--- src/rtl/aes_selftest_seq.sv ---
// AES known-answer self-test sequencer: pulses encrypt then decrypt core loads
// (stretched to one slow-clock period), checks results and reports sticky status.
module aes_selftest_seq #(
    parameter int DIV     = 4,
    parameter int TIMEOUT = 1024,
    parameter int CNTW    = 11
) (
    input  logic         fclk,
    input  logic         reset_n,
    input  logic         start,
    input  logic [127:0] exp_ct,
    input  logic [127:0] exp_pt,
    input  logic [127:0] enc_ct,
    input  logic         enc_valid,
    input  logic [127:0] dec_pt,
    input  logic         dec_valid,
    output logic         enc_load,
    output logic         dec_load,
    output logic         busy,
    output logic         done,
    output logic         pass_enc,
    output logic         pass_dec,
    output logic         fail,
    output logic         timeout
);

    // state      | meaning
    // S_IDLE     | waiting for first start edge
    // S_ENC_LOAD | enc_load held for DIV cycles
    // S_ENC_WAIT | waiting for armed enc_valid or timeout
    // S_DEC_LOAD | dec_load held for DIV cycles
    // S_DEC_WAIT | waiting for armed dec_valid or timeout
    // S_DONE     | status held, new start edge restarts
    typedef enum logic [2:0] {
        S_IDLE,
        S_ENC_LOAD,
        S_ENC_WAIT,
        S_DEC_LOAD,
        S_DEC_WAIT,
        S_DONE
    } state_t;

    localparam logic [CNTW-1:0] LD_INIT = CNTW'(DIV - 1);
    localparam logic [CNTW-1:0] TO_INIT = CNTW'(TIMEOUT - 1);
    localparam logic [CNTW-1:0] CNT_ONE = CNTW'(1);

    state_t            r_state;
    state_t            w_state_nxt;
    logic [CNTW-1:0]   r_cnt;
    logic [CNTW-1:0]   w_cnt_nxt;
    logic              r_armed;
    logic              w_armed_nxt;
    logic              r_sync1;
    logic              r_sync2;
    logic              r_sync3;
    logic              w_trig;
    logic              w_enc_phase;
    logic              w_valid;
    logic              w_match;
    logic              r_enc_load;
    logic              r_dec_load;
    logic              r_busy;
    logic              r_done;
    logic              r_pass_enc;
    logic              r_pass_dec;
    logic              r_fail;
    logic              r_timeout;
    logic              w_pass_enc_nxt;
    logic              w_pass_dec_nxt;
    logic              w_fail_nxt;
    logic              w_timeout_nxt;

    assign w_trig      = r_sync2 & ~r_sync3;
    assign w_enc_phase = (r_state == S_ENC_LOAD) || (r_state == S_ENC_WAIT);
    assign w_valid     = w_enc_phase ? enc_valid : dec_valid;
    assign w_match     = w_enc_phase ? (enc_ct == exp_ct) : (dec_pt == exp_pt);

    always_comb begin
        w_state_nxt    = r_state;
        w_cnt_nxt      = r_cnt;
        w_armed_nxt    = r_armed;
        w_pass_enc_nxt = r_pass_enc;
        w_pass_dec_nxt = r_pass_dec;
        w_fail_nxt     = r_fail;
        w_timeout_nxt  = r_timeout;
        case (r_state)
            S_IDLE, S_DONE: begin
                if (w_trig) begin
                    w_state_nxt    = S_ENC_LOAD;
                    w_cnt_nxt      = LD_INIT;
                    w_armed_nxt    = 1'b0;
                    w_pass_enc_nxt = 1'b0;
                    w_pass_dec_nxt = 1'b0;
                    w_fail_nxt     = 1'b0;
                    w_timeout_nxt  = 1'b0;
                end
            end
            S_ENC_LOAD, S_DEC_LOAD: begin
                if (!w_valid) w_armed_nxt = 1'b1;
                if (r_cnt == '0) begin
                    w_state_nxt = (r_state == S_ENC_LOAD) ? S_ENC_WAIT : S_DEC_WAIT;
                    w_cnt_nxt   = TO_INIT;
                end else begin
                    w_cnt_nxt = r_cnt - CNT_ONE;
                end
            end
            S_ENC_WAIT, S_DEC_WAIT: begin
                if (!w_valid) w_armed_nxt = 1'b1;
                // a valid result wins over a simultaneous timeout
                if (r_armed && w_valid) begin
                    w_fail_nxt = r_fail | ~w_match;
                    if (r_state == S_ENC_WAIT) begin
                        w_pass_enc_nxt = w_match;
                        w_state_nxt    = S_DEC_LOAD;
                        w_cnt_nxt      = LD_INIT;
                        w_armed_nxt    = 1'b0;
                    end else begin
                        w_pass_dec_nxt = w_match;
                        w_state_nxt    = S_DONE;
                    end
                end else if (r_cnt == '0) begin
                    w_timeout_nxt = 1'b1;
                    w_fail_nxt    = 1'b1;
                    w_state_nxt   = S_DONE;
                end else begin
                    w_cnt_nxt = r_cnt - CNT_ONE;
                end
            end
            default: w_state_nxt = S_IDLE;
        endcase
    end

    always_ff @(posedge fclk or negedge reset_n) begin
        if (!reset_n) begin
            r_state    <= S_IDLE;
            r_cnt      <= '0;
            r_armed    <= 1'b0;
            r_sync1    <= 1'b0;
            r_sync2    <= 1'b0;
            r_sync3    <= 1'b0;
            r_enc_load <= 1'b0;
            r_dec_load <= 1'b0;
            r_busy     <= 1'b0;
            r_done     <= 1'b0;
            r_pass_enc <= 1'b0;
            r_pass_dec <= 1'b0;
            r_fail     <= 1'b0;
            r_timeout  <= 1'b0;
        end else begin
            r_state    <= w_state_nxt;
            r_cnt      <= w_cnt_nxt;
            r_armed    <= w_armed_nxt;
            r_sync1    <= start;
            r_sync2    <= r_sync1;
            r_sync3    <= r_sync2;
            r_enc_load <= (w_state_nxt == S_ENC_LOAD);
            r_dec_load <= (w_state_nxt == S_DEC_LOAD);
            r_busy     <= (w_state_nxt != S_IDLE) && (w_state_nxt != S_DONE);
            r_done     <= (w_state_nxt == S_DONE);
            r_pass_enc <= w_pass_enc_nxt;
            r_pass_dec <= w_pass_dec_nxt;
            r_fail     <= w_fail_nxt;
            r_timeout  <= w_timeout_nxt;
        end
    end

    assign enc_load = r_enc_load;
    assign dec_load = r_dec_load;
    assign busy     = r_busy;
    assign done     = r_done;
    assign pass_enc = r_pass_enc;
    assign pass_dec = r_pass_dec;
    assign fail     = r_fail;
    assign timeout  = r_timeout;

endmodule
--- config.mk ---
export PLATFORM = ihp-sg13g2
export DESIGN_NAME = aes_selftest_seq
export DESIGN_NICKNAME = d
export VERILOG_FILES = /design/src/rtl/aes_selftest_seq.sv
export SDC_FILE = /design/constraint.sdc
export NUM_CORES = 1
export LEC_CHECK = 0
export ABC_CLOCK_PERIOD_IN_PS = 4500
export BUFFER_PORTS_ARGS = -buffer_cell sg13g2_buf_2
export CORE_AREA = 18 18 163 166
export DETAILED_ROUTE_END_ITERATION = 6
export DIE_AREA = 0 0 181 184
export HOLD_SLACK_MARGIN = 0.03
export PLACE_DENSITY = 0.78
export SLEW_MARGIN = 20
export SYNTH_ARGS = -nofsm -noshare
export SYNTH_HDL_FRONTEND = slang
export SYNTH_SLANG_ARGS = --single-unit
--- constraint.sdc ---
create_clock -name fclk -period 4.5 [get_ports fclk]
set_clock_uncertainty 0.15 [all_clocks]
set_input_delay 0.225 -clock fclk [delete_from_list [all_inputs] [get_ports fclk]]
set_output_delay 0.225 -clock fclk [all_outputs]
set_load 0.03 [all_outputs]
--- ihp-sg13g2_excerpts/config.mk ---
# Some lines of ihp-sg13g2/config.mk
# A value set with ?= is a default, which the design's own settings replace.
export DONT_USE_CELLS += \
sg13g2_lgcp_1 \
sg13g2_sighold \
sg13g2_slgcp_1 \
sg13g2_dfrbp_2
export MIN_ROUTING_LAYER    ?= Metal2
export MAX_ROUTING_LAYER    ?= Metal5
--- ihp-sg13g2_excerpts/tech.lef ---
# Some lines of ihp-sg13g2/lef/sg13g2_tech.lef
LAYER Metal2
  TYPE ROUTING ;
  DIRECTION VERTICAL ;
  PITCH 0.48 ;
  WIDTH 0.20 ;
END Metal2
LAYER Metal3
  TYPE ROUTING ;
  DIRECTION HORIZONTAL ;
  PITCH 0.42 ;
  WIDTH 0.20 ;
END Metal3
LAYER Metal4
  TYPE ROUTING ;
  DIRECTION VERTICAL ;
  PITCH 0.48 ;
  WIDTH 0.20 ;
END Metal4
LAYER Metal5
  TYPE ROUTING ;
  DIRECTION HORIZONTAL ;
  PITCH 0.42 ;
  WIDTH 0.20 ;
END Metal5
# Some lines of ihp-sg13g2/lef/sg13g2_stdcell.lef
SITE CoreSite
  CLASS CORE ;
  SIZE 0.48 BY 3.78 ;
END CoreSite
--- ihp-sg13g2_excerpts/setRC.tcl ---
# Some lines of ihp-sg13g2/setRC.tcl
# Resistance in kohm and capacitance in pF, per um of wire. Final timing uses extracted values instead.
set_layer_rc -layer Metal2 -resistance 2.53519E-03 -capacitance 1.69121E-04
set_layer_rc -layer Metal3 -resistance 1.54329E-03 -capacitance 1.82832E-04
set_layer_rc -layer Metal4 -resistance 6.31424E-04 -capacitance 1.66454E-04
set_layer_rc -layer Metal5 -resistance 6.84051E-04 -capacitance 8.57431E-05
set_wire_rc -signal -resistance 2.07259E-03 -capacitance 1.73072E-04
set_wire_rc -clock -resistance 2.48603E-03 -capacitance 1.44812E-04
--- ihp-sg13g2_excerpts/cells.lib ---
/* Excerpt of the cell library that the flow read, with its values unchanged. Cells: for some kinds
   of gate, the type with the most total area after synthesis (run 1). Some cells of the worst setup
   path after layout (run 1) are included. Some of that path's arcs have their delay table, with
   only the index points near the path's slews and loads. Of an arc's conditions, only those that
   set its delay on the path are kept. Further tables are examples, with their first few index
   points only. Everything else is left out. */
/* ihp-sg13g2/lib/sg13g2_stdcell_typ_1p20V_25C.lib */
library (sg13g2_stdcell_typ_1p20V_25C) {
  delay_model : table_lookup;
  capacitive_load_unit (1,pf);
  leakage_power_unit : "1pW";
  time_unit : "1ns";
  voltage_unit : "1V";
  input_threshold_pct_fall : 50;
  input_threshold_pct_rise : 50;
  nom_temperature : 25;
  nom_voltage : 1.2;
  output_threshold_pct_fall : 50;
  output_threshold_pct_rise : 50;
  slew_lower_threshold_pct_fall : 20;
  slew_lower_threshold_pct_rise : 20;
  slew_upper_threshold_pct_fall : 80;
  slew_upper_threshold_pct_rise : 80;
  operating_conditions (sg13g2_stdcell_typ_1p20V_25C) {
    process : 1;
    temperature : 25;
    voltage : 1.2;
  }
  power_lut_template (POWER_7x7ds1) {
    variable_1 : input_transition_time;
    variable_2 : total_output_net_capacitance;
  }
  lu_table_template (TIMING_DELAY_7x7ds1) {
    variable_1 : input_net_transition;
    variable_2 : total_output_net_capacitance;
  }
  power_lut_template (passive_POWER_7x1ds1) {
    variable_1 : input_transition_time;
  }
  cell (sg13g2_a22oi_1) {
    area : 10.8486;
    pin (Y) {
      direction : "output";
      function : "!((A1*A2)+(B1*B2))";
      timing () {
        related_pin : "A2";
        timing_sense : negative_unate;
        timing_type : combinational;
        when : "(A1 * B1)";
        cell_fall (TIMING_DELAY_7x7ds1) {
          index_1 ("0.0966, 0.174, 0.3294");
          index_2 ("0.001, 0.0234");
          values ( \
            "0.0785711, 0.180684", \
            "0.0991092, 0.213344", \
            "0.128457, 0.267354" \
          );
        }
      }
    }
    pin (A1) {
      direction : "input";
      capacitance : 0.00310361;
      rise_capacitance : 0.00308057;
      fall_capacitance : 0.00312665;
    }
    pin (A2) {
      direction : "input";
      capacitance : 0.00309569;
      rise_capacitance : 0.00314706;
      fall_capacitance : 0.00304433;
    }
    pin (B1) {
      direction : "input";
      capacitance : 0.00303787;
      rise_capacitance : 0.00317505;
      fall_capacitance : 0.0029007;
    }
    pin (B2) {
      direction : "input";
      capacitance : 0.00301539;
      rise_capacitance : 0.00307879;
      fall_capacitance : 0.002952;
    }
  }
  cell (sg13g2_buf_1) {
    area : 7.2576;
    pin (X) {
      direction : "output";
      function : "A";
      timing () {
        related_pin : "A";
        timing_sense : positive_unate;
        timing_type : combinational;
        cell_rise (TIMING_DELAY_7x7ds1) {
          index_1 ("0.3294, 0.6408, 1.263");
          index_2 ("0.0234, 0.039");
          values ( \
            "0.202704, 0.246186", \
            "0.249008, 0.292117", \
            "0.315172, 0.358203" \
          );
        }
      }
    }
    pin (A) {
      direction : "input";
      capacitance : 0.00226339;
      rise_capacitance : 0.00229273;
      fall_capacitance : 0.00223405;
    }
  }
  cell (sg13g2_dfrbpq_1) {
    area : 48.9888;
    cell_leakage_power : 510.516;
    pin (Q) {
      direction : "output";
      function : "IQ";
      timing () {
        related_pin : "CLK";
        timing_sense : non_unate;
        timing_type : rising_edge;
        cell_fall (TIMING_DELAY_7x7ds1) {
          index_1 ("0.0186, 0.0966");
          index_2 ("0.0234, 0.039, 0.0648");
          values ( \
            "0.209118, 0.243731, 0.300859", \
            "0.246853, 0.281603, 0.338701" \
          );
        }
      }
    }
    pin (CLK) {
      direction : "input";
      capacitance : 0.00276968;
      rise_capacitance : 0.00296935;
      fall_capacitance : 0.00253673;
      internal_power () {
        rise_power (passive_POWER_7x1ds1) {
          index_1 ("0.0186, 0.0966");
          values ( \
            "0.0110468, 0.0106605" \
          );
        }
      }
    }
    pin (D) {
      direction : "input";
      capacitance : 0.00141962;
      rise_capacitance : 0.00140953;
      fall_capacitance : 0.00142972;
    }
    pin (RESET_B) {
      direction : "input";
      capacitance : 0.00508666;
      rise_capacitance : 0.00509659;
      fall_capacitance : 0.00507838;
    }
    ff (IQ,IQN) {
      clear : "RESET_B'";
      clocked_on : "CLK";
      next_state : "D";
    }
  }
  cell (sg13g2_nand3b_1) {
    area : 12.7008;
    pin (Y) {
      direction : "output";
      function : "!(!A_N*B*C)";
      timing () {
        related_pin : "B";
        timing_sense : negative_unate;
        timing_type : combinational;
        cell_fall (TIMING_DELAY_7x7ds1) {
          index_1 ("0.0966, 0.174, 0.3294");
          index_2 ("0.001, 0.0234");
          values ( \
            "0.0810279, 0.225939", \
            "0.0980159, 0.25704", \
            "0.121287, 0.31072" \
          );
        }
      }
    }
    pin (A_N) {
      direction : "input";
      capacitance : 0.00222256;
      rise_capacitance : 0.00225252;
      fall_capacitance : 0.00219259;
    }
    pin (B) {
      direction : "input";
      capacitance : 0.00297309;
      rise_capacitance : 0.00307879;
      fall_capacitance : 0.00286738;
    }
    pin (C) {
      direction : "input";
      capacitance : 0.00298984;
      rise_capacitance : 0.00311115;
      fall_capacitance : 0.00286853;
    }
  }
  cell (sg13g2_nand4_1) {
    area : 10.8864;
    cell_leakage_power : 91.5718;
    pin (Y) {
      direction : "output";
      function : "!(A*B*C*D)";
    }
    pin (A) {
      direction : "input";
      capacitance : 0.00287103;
      rise_capacitance : 0.00290247;
      fall_capacitance : 0.00283958;
    }
    pin (B) {
      direction : "input";
      capacitance : 0.00301034;
      rise_capacitance : 0.00310698;
      fall_capacitance : 0.00291369;
    }
    pin (C) {
      direction : "input";
      capacitance : 0.00302907;
      rise_capacitance : 0.00313842;
      fall_capacitance : 0.00291972;
    }
    pin (D) {
      direction : "input";
      capacitance : 0.00299934;
      rise_capacitance : 0.00312127;
      fall_capacitance : 0.00287742;
    }
  }
  cell (sg13g2_nor4_1) {
    area : 10.8864;
    cell_leakage_power : 99.7618;
    pin (Y) {
      direction : "output";
      function : "!(A+B+C+D)";
    }
    pin (A) {
      direction : "input";
      capacitance : 0.00298675;
      rise_capacitance : 0.0029524;
      fall_capacitance : 0.00302109;
    }
    pin (B) {
      direction : "input";
      capacitance : 0.003003;
      rise_capacitance : 0.00299387;
      fall_capacitance : 0.00301212;
    }
    pin (C) {
      direction : "input";
      capacitance : 0.00297233;
      rise_capacitance : 0.00298617;
      fall_capacitance : 0.00295848;
    }
    pin (D) {
      direction : "input";
      capacitance : 0.00283259;
      rise_capacitance : 0.00292446;
      fall_capacitance : 0.00274073;
    }
  }
  cell (sg13g2_nor4_2) {
    area : 21.7728;
    pin (Y) {
      direction : "output";
      function : "!(A+B+C+D)";
      timing () {
        related_pin : "A";
        timing_sense : negative_unate;
        timing_type : combinational;
        cell_rise (TIMING_DELAY_7x7ds1) {
          index_1 ("0.0186, 0.0966");
          index_2 ("0.001, 0.0468");
          values ( \
            "0.111204, 0.386114", \
            "0.13666, 0.41212" \
          );
        }
      }
      timing () {
        related_pin : "D";
        timing_sense : negative_unate;
        timing_type : combinational;
        cell_rise (TIMING_DELAY_7x7ds1) {
          index_1 ("0.174, 0.3294");
          index_2 ("0.001, 0.0468");
          values ( \
            "0.10441, 0.392836", \
            "0.129409, 0.45039" \
          );
        }
      }
    }
    pin (A) {
      direction : "input";
      capacitance : 0.00575888;
      rise_capacitance : 0.00569235;
      fall_capacitance : 0.0058254;
    }
    pin (B) {
      direction : "input";
      capacitance : 0.00571716;
      rise_capacitance : 0.00569981;
      fall_capacitance : 0.0057345;
    }
    pin (C) {
      direction : "input";
      capacitance : 0.00567206;
      rise_capacitance : 0.00570015;
      fall_capacitance : 0.00564397;
    }
    pin (D) {
      direction : "input";
      capacitance : 0.00553397;
      rise_capacitance : 0.00571868;
      fall_capacitance : 0.00534926;
    }
  }
  cell (sg13g2_o21ai_1) {
    area : 9.072;
    pin (Y) {
      direction : "output";
      function : "!((A1+A2)*B1)";
      timing () {
        related_pin : "B1";
        timing_sense : negative_unate;
        timing_type : combinational;
        when : "(!A1 * A2)";
        cell_rise (TIMING_DELAY_7x7ds1) {
          index_1 ("0.0966, 0.174");
          index_2 ("0.001, 0.0234, 0.039");
          values ( \
            "0.049992, 0.147256, 0.200681", \
            "0.0625123, 0.18345, 0.241251" \
          );
        }
      }
    }
    pin (A1) {
      direction : "input";
      capacitance : 0.00337155;
      rise_capacitance : 0.00346418;
      fall_capacitance : 0.00327892;
    }
    pin (A2) {
      direction : "input";
      capacitance : 0.0033406;
      rise_capacitance : 0.00352754;
      fall_capacitance : 0.00315366;
    }
    pin (B1) {
      direction : "input";
      capacitance : 0.00320963;
      rise_capacitance : 0.00329962;
      fall_capacitance : 0.00311964;
    }
  }
  cell (sg13g2_xor2_1) {
    area : 14.5152;
    cell_leakage_power : 184.817;
    pin (X) {
      direction : "output";
      function : "(A^B)";
      internal_power () {
        related_pin : "B";
        rise_power (POWER_7x7ds1) {
          index_1 ("0.0186, 0.0966");
          index_2 ("0.001, 0.0234");
          values ( \
            "0.00742155, 0.00698425", \
            "0.00669373, 0.00663575" \
          );
        }
      }
    }
    pin (A) {
      direction : "input";
      capacitance : 0.00574527;
      rise_capacitance : 0.00581365;
      fall_capacitance : 0.00567688;
    }
    pin (B) {
      direction : "input";
      capacitance : 0.00513561;
      rise_capacitance : 0.00521677;
      fall_capacitance : 0.00505445;
    }
  }
}
; Cells and area after synthesis (run 1), for the excerpt's cell types
[synth_cells_by_type]
columns = lib_cell, count, total_area_um2
row1 = xor2_1, 125, 1814.4
row2 = dfrbpq_1, 26, 1273.7
row3 = nand4_1, 44, 479.0
row4 = nor4_1, 40, 435.5
row5 = o21ai_1, 21, 190.5
row6 = a22oi_1, 16, 173.6
row7 = nor4_2, 2, 43.5
row8 = buf_1, 5, 36.3
row9 = nand3b_1, 2, 25.4
row10 = other types (17), 247, 2892.2
row11 = all cells, 528, 7364.0

; Cell delays on the worst setup path of the routed design (run 1)
; With extracted wires. A load is pins plus wire; the timer also models wire resistance, so a delay can differ from the table's value at that load.
[layout_path_start]
path_kind = register to register
launch_clock_arrival_ns = 0.1412
[layout_arcs]
columns = lib_cell, arc, edge_in_out, input_wire_delay_ns, in_slew_ns, load_pF, cell_delay_ns
row1 = dfrbpq_1, CLK->Q, rise->fall, 0.0000, 0.0278, 0.0265, 0.2202
row2 = nor4_2, A->Y, fall->rise, 0.0004, 0.0870, 0.0100, 0.1875
row3 = nand3b_1, B->Y, rise->fall, 0.0001, 0.1440, 0.0191, 0.2155
row4 = nor4_2, D->Y, fall->rise, 0.0002, 0.1877, 0.0282, 0.2797
row5 = nand3_1, B->Y, rise->fall, 0.0001, 0.2949, 0.0044, 0.1425
row6 = a221oi_1, A1->Y, fall->rise, 0.0000, 0.0943, 0.0330, 0.4213
row7 = buf_1, A->X, rise->rise, 0.0003, 0.4610, 0.0311, 0.2434
row8 = a22oi_1, A2->Y, rise->fall, 0.0003, 0.1349, 0.0042, 0.1041
row9 = o21ai_1, B1->Y, fall->rise, 0.0000, 0.0968, 0.0019, 0.0540
[layout_capture]
arrival_time_ns = 2.0110
required_ns = 4.3641
setup_slack_ns = 2.3531

==> impl_metrics.json, run 1 <==
{
  "core_sq_um": 20750,
  "syn_inst": 528,
  "r2r_setup_slack_ns": 2.35,
  "final_nets": 1579,
  "holdWs_ns": 0.04235,
  "cts-resized-gates": 0,
  "grt-ovfl-total": 0,
  "hpwl_um": 34170,
  "grt_pass1_wl_um": 49050,
  "p_per_area_nw_per_um2": 94.42,
  "crit_end": "r_cnt[8]",
  "rows": 38,
  "outcome": "finished, final reports clean",
  "start_util_pct": 35.49,
  "routed_wl_um": 36600,
  "synth_top_area_cell": "xor2_1",
  "tightestPinTransition_ns": 0.4611,
  "maxCapViolCount": 0,
  "worstSetupPathType": "flop to flop",
  "crit_family": "simple AND/OR/NAND/NOR gates",
  "grt_setup_unrepaired": "false",
  "vias": 5708,
  "fin_cells": 1062,
  "yosys_warnings": 1,
  "ctsHtreeMaxLevel": 2,
  "r2r_cells": 8,
  "ys_seq_elements": 26,
  "vias_per_cell": 5.375,
  "worst_setup_path_start_kind": "flop",
  "grtUsageTotal_pct": 13.97,
  "final.min_clock_period_ns": 2.147,
  "cp_slowest_cell": "a221oi_1",
  "cts_sinks": 26,
  "gp_congestion": 0.7474,
  "syn-mean-instance-area_sq_um": 13.95,
  "dieArea_sq_um": 33300,
  "clk_latency_ns": 0.15,
  "slowest_delay_ns": 0.42,
  "ys.flop_type": "dfrbpq_1",
  "cts_made_buffers": 5,
  "antenna_found_initial": 0,
  "cp-end-kind": "flop",
  "syn_nets": 1045,
  "clkTransAtPathRegs_ns": 0.03,
  "drive_gt1_share_pct": 50.09,
  "netlist_area_sq_um": 7365,
  "io_pins": 525,
  "grt_use_metal4_pct": 0.3966,
  "critPathArrivalTime_ns": 2.01,
  "drc": 0,
  "cp-startpoint": "r_cnt[0]",
  "cts_tree": "built",
  "tap_cells": 0,
  "diodes": 0,
  "ant_nets": 0,
  "path_depth": 8,
  "cellLeakagePower_nw": 612.4,
  "r2r-start": "r_cnt[0]",
  "fin_tns_setup_ns": 0,
  "firstDrtPassIters": 5,
  "drv_fanout": 0,
  "clockBufferDepth": 2,
  "grt.metal2_usage_pct": 32.84,
  "grt_max_degree": 9,
  "hold_path_class": "flop to flop",
  "grt_pass1_vias": 5968,
  "reg2reg_to": "r_cnt[8]",
  "drv_slew": 0,
  "timing_hold_violations_final": 0,
  "die_h_um": 184,
  "top_usage_layer": "Metal2",
  "finalSetupViolCount": 0,
  "fin_area_sq_um": 12240,
  "synth_top_area_share_pct": 24.64,
  "dp.cells": 1054,
  "fillers": 1209,
  "ys_top_cells_by_area": "xor2_1 (25%), xnor2_1 (24%), dfrbpq_1 (17%)",
  "die_w_um": 181,
  "ir_drop_uv": 4077,
  "first_iter_violations": 386,
  "area_growth_pct": 66.15,
  "yosys.cell_types.count": 26,
  "cp.required_ns": 4.36,
  "cp_common_cell": "nor4_2",
  "seq_area_frac_synth_pct": 17.30,
  "cp_cell_sequence": "nor4_2 -> nand3b_1 -> nor4_2 -> nand3_1 -> a221oi_1 -> buf_1 -> a22oi_1 -> o21ai_1",
  "cp_num_buf_inv": 1,
  "period_share_pct": 47.71,
  "grt_use_metal3_pct": 23.55,
  "fmax_mhz": 465.8,
  "io_buffer_count": 524,
  "cts_hold_buf": 1,
  "root_buffer": "buf_8",
  "dpl_cell_area_sq_um": 12090,
  "wl_per_cell_um": 34.46,
  "relSlewSlack_pct": 81.61,
  "post-cts-setup-buffers": 0,
  "cp_max_fo": 8
}
-- synth_stat cells (all sizes together), types with 7 or more instances --
| master | n |
|---|---|
| xor2 | 125 |
| xnor2 | 124 |
| nand4 | 44 |
| nor4 | 42 |
| dfrbpq | 26 |
| o21ai | 21 |
| a21oi | 19 |
| nand2b | 17 |
| nor2 | 17 |
| a22oi | 16 |
| inv | 16 |
| buf | 12 |
| and2 | 11 |
| nand2 | 8 |
| nor2b | 8 |
| nor3 | 7 |
-- layer usage --
metal,wire [um],vias to the layer above
Metal5,134,-
Metal4,1667,4
Metal3,17310,195
Metal2,17490,2585
Metal1,-,2924
-- area by class of cell --
cell class	count	area [sq um]	share of cell area (%)
clock buffer	5	117.9	0.9638
sequential	26	1274	10.41
inverter	16	87.09	0.7117
timing repair buffer	539	4872	39.81
clock inverter	2	10.89	0.08897
multi-input combinational	474	5875	48.01
-- stage by stage --
stage          total power [mW]  setup WS (ns)  util, %
6_report                  1.155          2.353    58.96
5_1_grt                   1.221          2.144    58.96
4_1_cts                   1.153          2.351    58.96
3_5_place_dp              1.008          2.349    58.26
3_3_place_gp             0.9978          2.442    58.26
2_1_floorplan            0.7770          2.875        -
-- state kept, by name, summed over array words and instances (netlist names) --
| signal | cells |
|---|---|
| fail | 1 |
| dec_load | 1 |
| r_sync3 | 1 |
| r_sync1 | 1 |
| done | 1 |
| r_sync2 | 1 |
| r_cnt | 11 |
| busy | 1 |
| enc_load | 1 |
| timeout | 1 |
| pass_dec | 1 |
| pass_enc | 1 |
| r_state | 3 |
| r_armed | 1 |
-- cell usage in the layout, fill, tap and decap left out, types with 16 or more instances in the layout --
cell type  Yosys  routed
a22oi_1       16      16
xnor2_1      124     124
xor2_1       125     125
nand4_1       44      44
dfrbpq_1      26      26
nor2_1        17      17
nand2b_1      16      16
buf_2          5     524
nor4_1        40      40
o21ai_1       21      21
a21oi_1       19      19
inv_1         16      18
-- power by group --
part           internal (mW)  total, mW  switching, mW
sequential             0.406      0.442         0.0358
clock                 0.0835      0.142         0.0583
combinational          0.299      0.571          0.272
-- worst min-delay path by stage --
stage	cells after the start	slack [ns]	end	startpoint
finish	0	0.04	r_sync2	r_sync1
global route	0	0.05	r_sync2	r_sync1
CTS	0	0.04	r_sync2	r_sync1
detailed placement	0	0.04	r_sync2	r_sync1
global placement	0	0.04	r_sync2	r_sync1
floorplan	0	0.03	r_sync2	r_sync1
-- kinds of logic after synthesis --
logic type             Yosys count  share of synthesized area [%]
buffers and inverters           28                          2.932
multiplexers                     2                         0.4928
AND/OR/NAND/NOR                162                          22.00
AO/OA/AOI/OAI                   61                          8.196
flip-flops                      26                          17.30
XOR/XNOR                       249                          49.08
Note: power is estimated with default switching activity, not from simulation.
==> inputs of run 2 (changes only) <==
ABC_AREA = 1   (was unset)
ABC_CLOCK_PERIOD_IN_PS = 2040   (was 4500)
CORE_AREA = unset   (was 18 18 163 166)
CORE_MARGIN = 18   (was unset)
CORE_UTILIZATION = 40   (was unset)
DIE_AREA = unset   (was 0 0 181 184)
PLACE_DENSITY = 0.84   (was 0.78)
clock period = 2.04 ns   (was 4.5 ns; I/O delays follow)
==> impl_metrics.json, run 2 <==
{
  "cts_made_buffers": 5,
  "diodes": 0,
  "r2r-start": "r_cnt[0]",
  "ff_latch_area_sq_um": 1274,
  "dieArea_sq_um": 31870,
  "yosys_warnings": 1,
  "fin_util_pct": 65.93,
  "synth_top_area_cell": "xor2_1",
  "syn_inst": 724,
  "holdWs_ns": 0.03946,
  "period_share_pct": 95.29,
  "cp.required_ns": 1.91,
  "gp_congestion": 0.6776,
  "vias_per_cell": 5.146,
  "clockBufferDepth": 2,
  "io_pins": 525,
  "outcome": "finished, final reports clean",
  "ys_top_cells_by_area": "xor2_1 (27%), dfrbpq_1 (16%), nand2_1 (11%)",
  "netlist_area_sq_um": 8127,
  "seq_area_frac_synth_pct": 15.68,
  "routed_wl_um": 35810,
  "ctsHtreeMaxLevel": 2,
  "layout_commonest_cell": "buf_2",
  "p_total_mw": 3.021,
  "maxCapViolCount": 0,
  "hpwl_um": 33210,
  "grtUsageTotal_pct": 14.01,
  "ant_nets": 0,
  "finalSetupViolCount": 0,
  "reg2reg_to": "r_cnt[8]",
  "cts_tree": "built",
  "clkTransAtPathRegs_ns": 0.03,
  "die_w_um": 178.5,
  "fin_tns_setup_ns": 0,
  "p_per_area_nw_per_um2": 230.5,
  "worst_setup_path_start_kind": "flop",
  "wl_per_cell_um": 28.20,
  "grt_pass1_wl_um": 48400,
  "cp_max_fo": 5,
  "grt_max_degree": 9,
  "metal4_wirelength_um": 1434,
  "start_util_pct": 40.90,
  "die_h_um": 178.5,
  "ir_drop_uv": 5873,
  "grt_pass1_vias": 6475,
  "first_iter_violations": 328,
  "core_sq_um": 19870,
  "final.min_clock_period_ns": 1.944,
  "r2r_setup_slack_ns": 0.1,
  "fin_cells": 1270,
  "rows": 37,
  "relSlewSlack_pct": 88.63,
  "drive_gt1_share_pct": 43.86,
  "syn_nets": 1241,
  "fillers": 1073,
  "dr_wl_metal3_um": 17230,
  "yosys.cell_types.count": 26,
  "layout_common_cells": "buf_2 (524), xor2_1 (153), inv_1 (125)",
  "regMostFlops": "r_cnt",
  "largest_reg_flops": 11,
  "timing_hold_violations_final": 0,
  "synth_top_area_share_pct": 27.33,
  "final_nets": 1787,
  "ys_seq_elements": 26,
  "wirelength_metal2_um": 17130,
  "antenna_found_initial": 0,
  "clk_latency_ns": 0.14,
  "vias": 6536,
  "top_regs": "r_cnt x11, r_state x3",
  "ys.flop_type": "dfrbpq_1",
  "drv_fanout": 0,
  "io_buffer_count": 524,
  "worstSetupPathType": "flop to flop",
  "cp-end-kind": "flop",
  "cts_sinks": 26,
  "root_buffer": "buf_8",
  "grt-ovfl-total": 0,
  "firstDrtPassIters": 4,
  "syn-mean-instance-area_sq_um": 11.22,
  "hold_path_class": "input pin to asynchronous set/reset pin",
  "multi_input_area_sq_um": 6075,
  "fmax_mhz": 514.4,
  "area_growth_pct": 61.22,
  "cellLeakagePower_nw": 511.2,
  "yosysMostFrequentCell": "xor2_1",
  "dp.cells": 1249,
  "tightestPinTransition_ns": 0.2851,
  "drv_slew": 0,
  "critPathArrivalTime_ns": 1.81,
  "synth_common_cells": "xor2_1 (153), inv_1 (123), nand2_1 (123)",
  "r2r_cells": 14,
  "drc": 0,
  "tap_cells": 0
}
## run 2: cell types whose count changed after synthesis, sizes merged, moves of 18 or more
cell | before | now
xnor2 | 124 | 30
a22oi | 16 | 45
inv | 16 | 125
nand4 | 44 | 5
nand3 | 5 | 27
nor2 | 17 | 38
nand2 | 8 | 139
nor3 | 7 | 25
xor2 | 125 | 153
## run 2: metrics by stage
stage                     setup WS [ns]  area (sq um)
after floorplan                  0.4410          8127
after global placement           0.1713         12840
after CTS                      0.009778         12990
after detailed placement        0.01127         12840
final                           0.09602         13100
after global routing           -0.01342         13100
## run 2: routing by layer
| metal | global-route usage (%) | share of wire [%] |
|---|---|---|
| Metal2 | 32.93 | 48 |
| Metal3 | 23.69 | 48 |
| Metal4 | 0.3985 | 4.0 |
| Metal5 | 0 | 0.036 |
## run 2: kinds of logic (layout without fill, tap and decap cells)
family | Yosys count | in the layout | synth area share (%)
xor gates and xnor gates | 183 | 183 | 32.69
buffers and inverters | 132 | 678 | 9.692
and+or+nand+nor | 296 | 296 | 31.24
DFF | 26 | 26 | 15.68
AOI/OAI and AO/OA | 87 | 87 | 10.70
## run 2: area by class of cell
class / count / share of cell area [%]
Sequential cell: 26 / 9.722
Clock buffer: 5 / 0.9002
Multi-Input combinational cell: 566 / 46.36
Clock inverter: 2 / 0.08309
Inverter: 125 / 5.249
Timing Repair Buffer: 546 / 37.68
## run 2: worst max path at each step
stage               startpoint        to  slack (ns)  depth (start not counted)
floorplan           r_state[2]  r_cnt[0]        0.44                         19
detailed placement  r_state[2]  r_cnt[8]        0.01                         16
CTS                 r_state[2]  r_cnt[8]        0.01                         16
finish                r_cnt[0]  r_cnt[8]         0.1                         14
global route          r_cnt[0]  r_cnt[8]       -0.01                         12
global placement      r_cnt[0]  r_cnt[6]        0.17                         12
## run 2: critical path: stages, from the launching register on
cell and delay, ns:
dfrbpq_1 0.22, nor2_2 0.13, nand3_1 0.16, nor3_2 0.13
nand3_1 0.15, nor3_2 0.17, nand2_2 0.08, a21oi_1 0.10
nand2_2 0.08, inv_1 0.08, nand2_2 0.10, nand2_2 0.06
buf_1 0.13, nand2_2 0.06, nand2_1 0.04
## run 2: timing repair
| action | in CTS | in global routing |
|---|---|---|
| setup buffers | 1 | 12 |
| gates cloned | 0 | 0 |
| hold buffers | 1 | 0 |
| endpoints found under the hold margin | 1 | 0 |
| gates resized for setup | 0 | 2 |
| pin swaps | 1 | 6 |
| setup endpoints to repair | 5 | 11 |
## run 2: where the power goes
group / switching [mW] / total [mW] / internal [mW]
Sequential: 0.0903 / 1.02 / 0.929
Clock: 0.114 / 0.298 / 0.184
Combinational: 0.918 / 1.70 / 0.784
==> inputs of run 3 (changes only) <==
MAX_ROUTING_LAYER = Metal4   (was unset)
==> impl_metrics.json, run 3 (synthesized netlist as in run 2, its figures left out) <==
{
  "cp.required_ns": 1.91,
  "ant_nets": 0,
  "cts_sinks": 26,
  "tightestPinTransition_ns": 0.2692,
  "timing_hold_violations_final": 0,
  "cts_made_buffers": 5,
  "clkTransAtPathRegs_ns": 0.03,
  "largest_reg_flops": 11,
  "relSlewSlack_pct": 89.26,
  "fin_area_sq_um": 13100,
  "die_w_um": 178.5,
  "dp.cells": 1249,
  "vias": 6597,
  "layout_common_cells": "buf_2 (524), xor2_1 (153), inv_1 (125)",
  "critPathArrivalTime_ns": 1.81,
  "ff_latch_area_sq_um": 1274,
  "multi_input_area_sq_um": 6075,
  "period_share_pct": 95.17,
  "fin_cells": 1270,
  "wl_per_cell_um": 28.26,
  "hold_path_class": "input pin to asynchronous set/reset pin",
  "drive_gt1_share_pct": 43.86,
  "grt_max_degree": 9,
  "grt-ovfl-total": 0,
  "drc": 0,
  "clockBufferDepth": 2,
  "ctsHtreeMaxLevel": 2,
  "io_buffer_count": 524,
  "io_pins": 525,
  "start_util_pct": 40.90,
  "regMostFlops": "r_cnt",
  "worst_setup_path_start_kind": "flop",
  "wirelength_metal2_um": 17010,
  "place_ws_ns": 0.01127,
  "grtUsageTotal_pct": 19.42,
  "holdWs_ns": 0.03737,
  "drv_slew": 0,
  "finalSetupViolCount": 0,
  "cellLeakagePower_nw": 511.2,
  "die_h_um": 178.5,
  "fillers": 1073,
  "core_sq_um": 19870,
  "setup_ws_ns": 0.09856,
  "gp_congestion": 0.8633,
  "fin_tns_setup_ns": 0,
  "fin_util_pct": 65.93,
  "fmax_mhz": 515.1,
  "dieArea_sq_um": 31870,
  "cp_max_fo": 5,
  "first_iter_violations": 349,
  "firstDrtPassIters": 4,
  "top_regs": "r_cnt x11, r_state x3",
  "worstSetupPathType": "flop to flop",
  "final_nets": 1787,
  "hpwl_um": 33210,
  "diodes": 0,
  "dpl_cell_area_sq_um": 12840,
  "vias_per_cell": 5.194,
  "tap_cells": 0,
  "p_per_area_nw_per_um2": 230.8,
  "outcome": "finished, final reports clean",
  "grt_pass1_wl_um": 48590,
  "rows": 37,
  "dr_wl_metal3_um": 17270,
  "maxCapViolCount": 0,
  "final.min_clock_period_ns": 1.941,
  "drv_fanout": 0,
  "cts_tree": "built",
  "ir_drop_uv": 5895,
  "cp-end-kind": "flop",
  "root_buffer": "buf_8",
  "p_total_mw": 3.024,
  "metal4_wirelength_um": 1604,
  "layout_commonest_cell": "buf_2",
  "routed_wl_um": 35890,
  "area_growth_pct": 61.22,
  "antenna_found_initial": 0,
  "clk_latency_ns": 0.14,
  "grt_pass1_vias": 6514
}
[run 3: cell counts in the layout (fill, tap and decap cells not counted)]
No cell type changed its count.
[run 3: what timing repair did]
action                                 CTS  global route
setup buffers                            1            12
endpoints found under the hold margin    1             0
setup endpoints to repair                5            11
resized for setup                        0             2
hold buffers                             1             0
pin swaps                                1             6
[run 3: final cells by class]
type                    count  area share [%]
repair buffers            546           37.68
clock inverters             2         0.08309
multi-input cells         566           46.36
clock buffers               5          0.9002
inverters                 125           5.249
flip-flops and latches     26           9.722
[run 3: worst paths after layout]
path | startpoint | to | slack (ns) | cells past startpoint
min in group fclk | r_sync1 | r_sync2 | 0.04 | 0
min | reset_n | dec_load | 0.04 | 1
max | r_cnt[0] | r_cnt[8] | 0.1 | 14
max reg2reg | r_cnt[0] | r_cnt[8] | 0.1 | 14
max in group asynchronous | reset_n | r_cnt[5] | 1.21 | 3
min reg2reg | r_sync1 | r_sync2 | 0.04 | 0
[run 3: critical path: stages, from the launching register on]
cell	delay (ns)
dfrbpq_1	0.22
nor2_2	0.13
nand3_1	0.16
nor3_2	0.13
nand3_1	0.15
nor3_2	0.17
nand2_2	0.08
a21oi_1	0.10
nand2_2	0.08
inv_1	0.08
nand2_2	0.10
nand2_2	0.06
buf_1	0.13
nand2_2	0.06
nand2_1	0.04
[run 3: power by group]
part,internal (mW),switching (mW)
combinational,0.784,0.921
sequential,0.929,0.0909
clock,0.184,0.115
total,1.90,1.13
[run 3: layer usage]
layer   global-route usage (%)  vias to the layer above  share of wire [%]
Metal3                   23.69                      237                 48
Metal1                       -                     3428                  -
Metal2                   32.90                     2932                 47
Metal4                  0.4269                        0                4.5
Metal5                       -                        -                  0
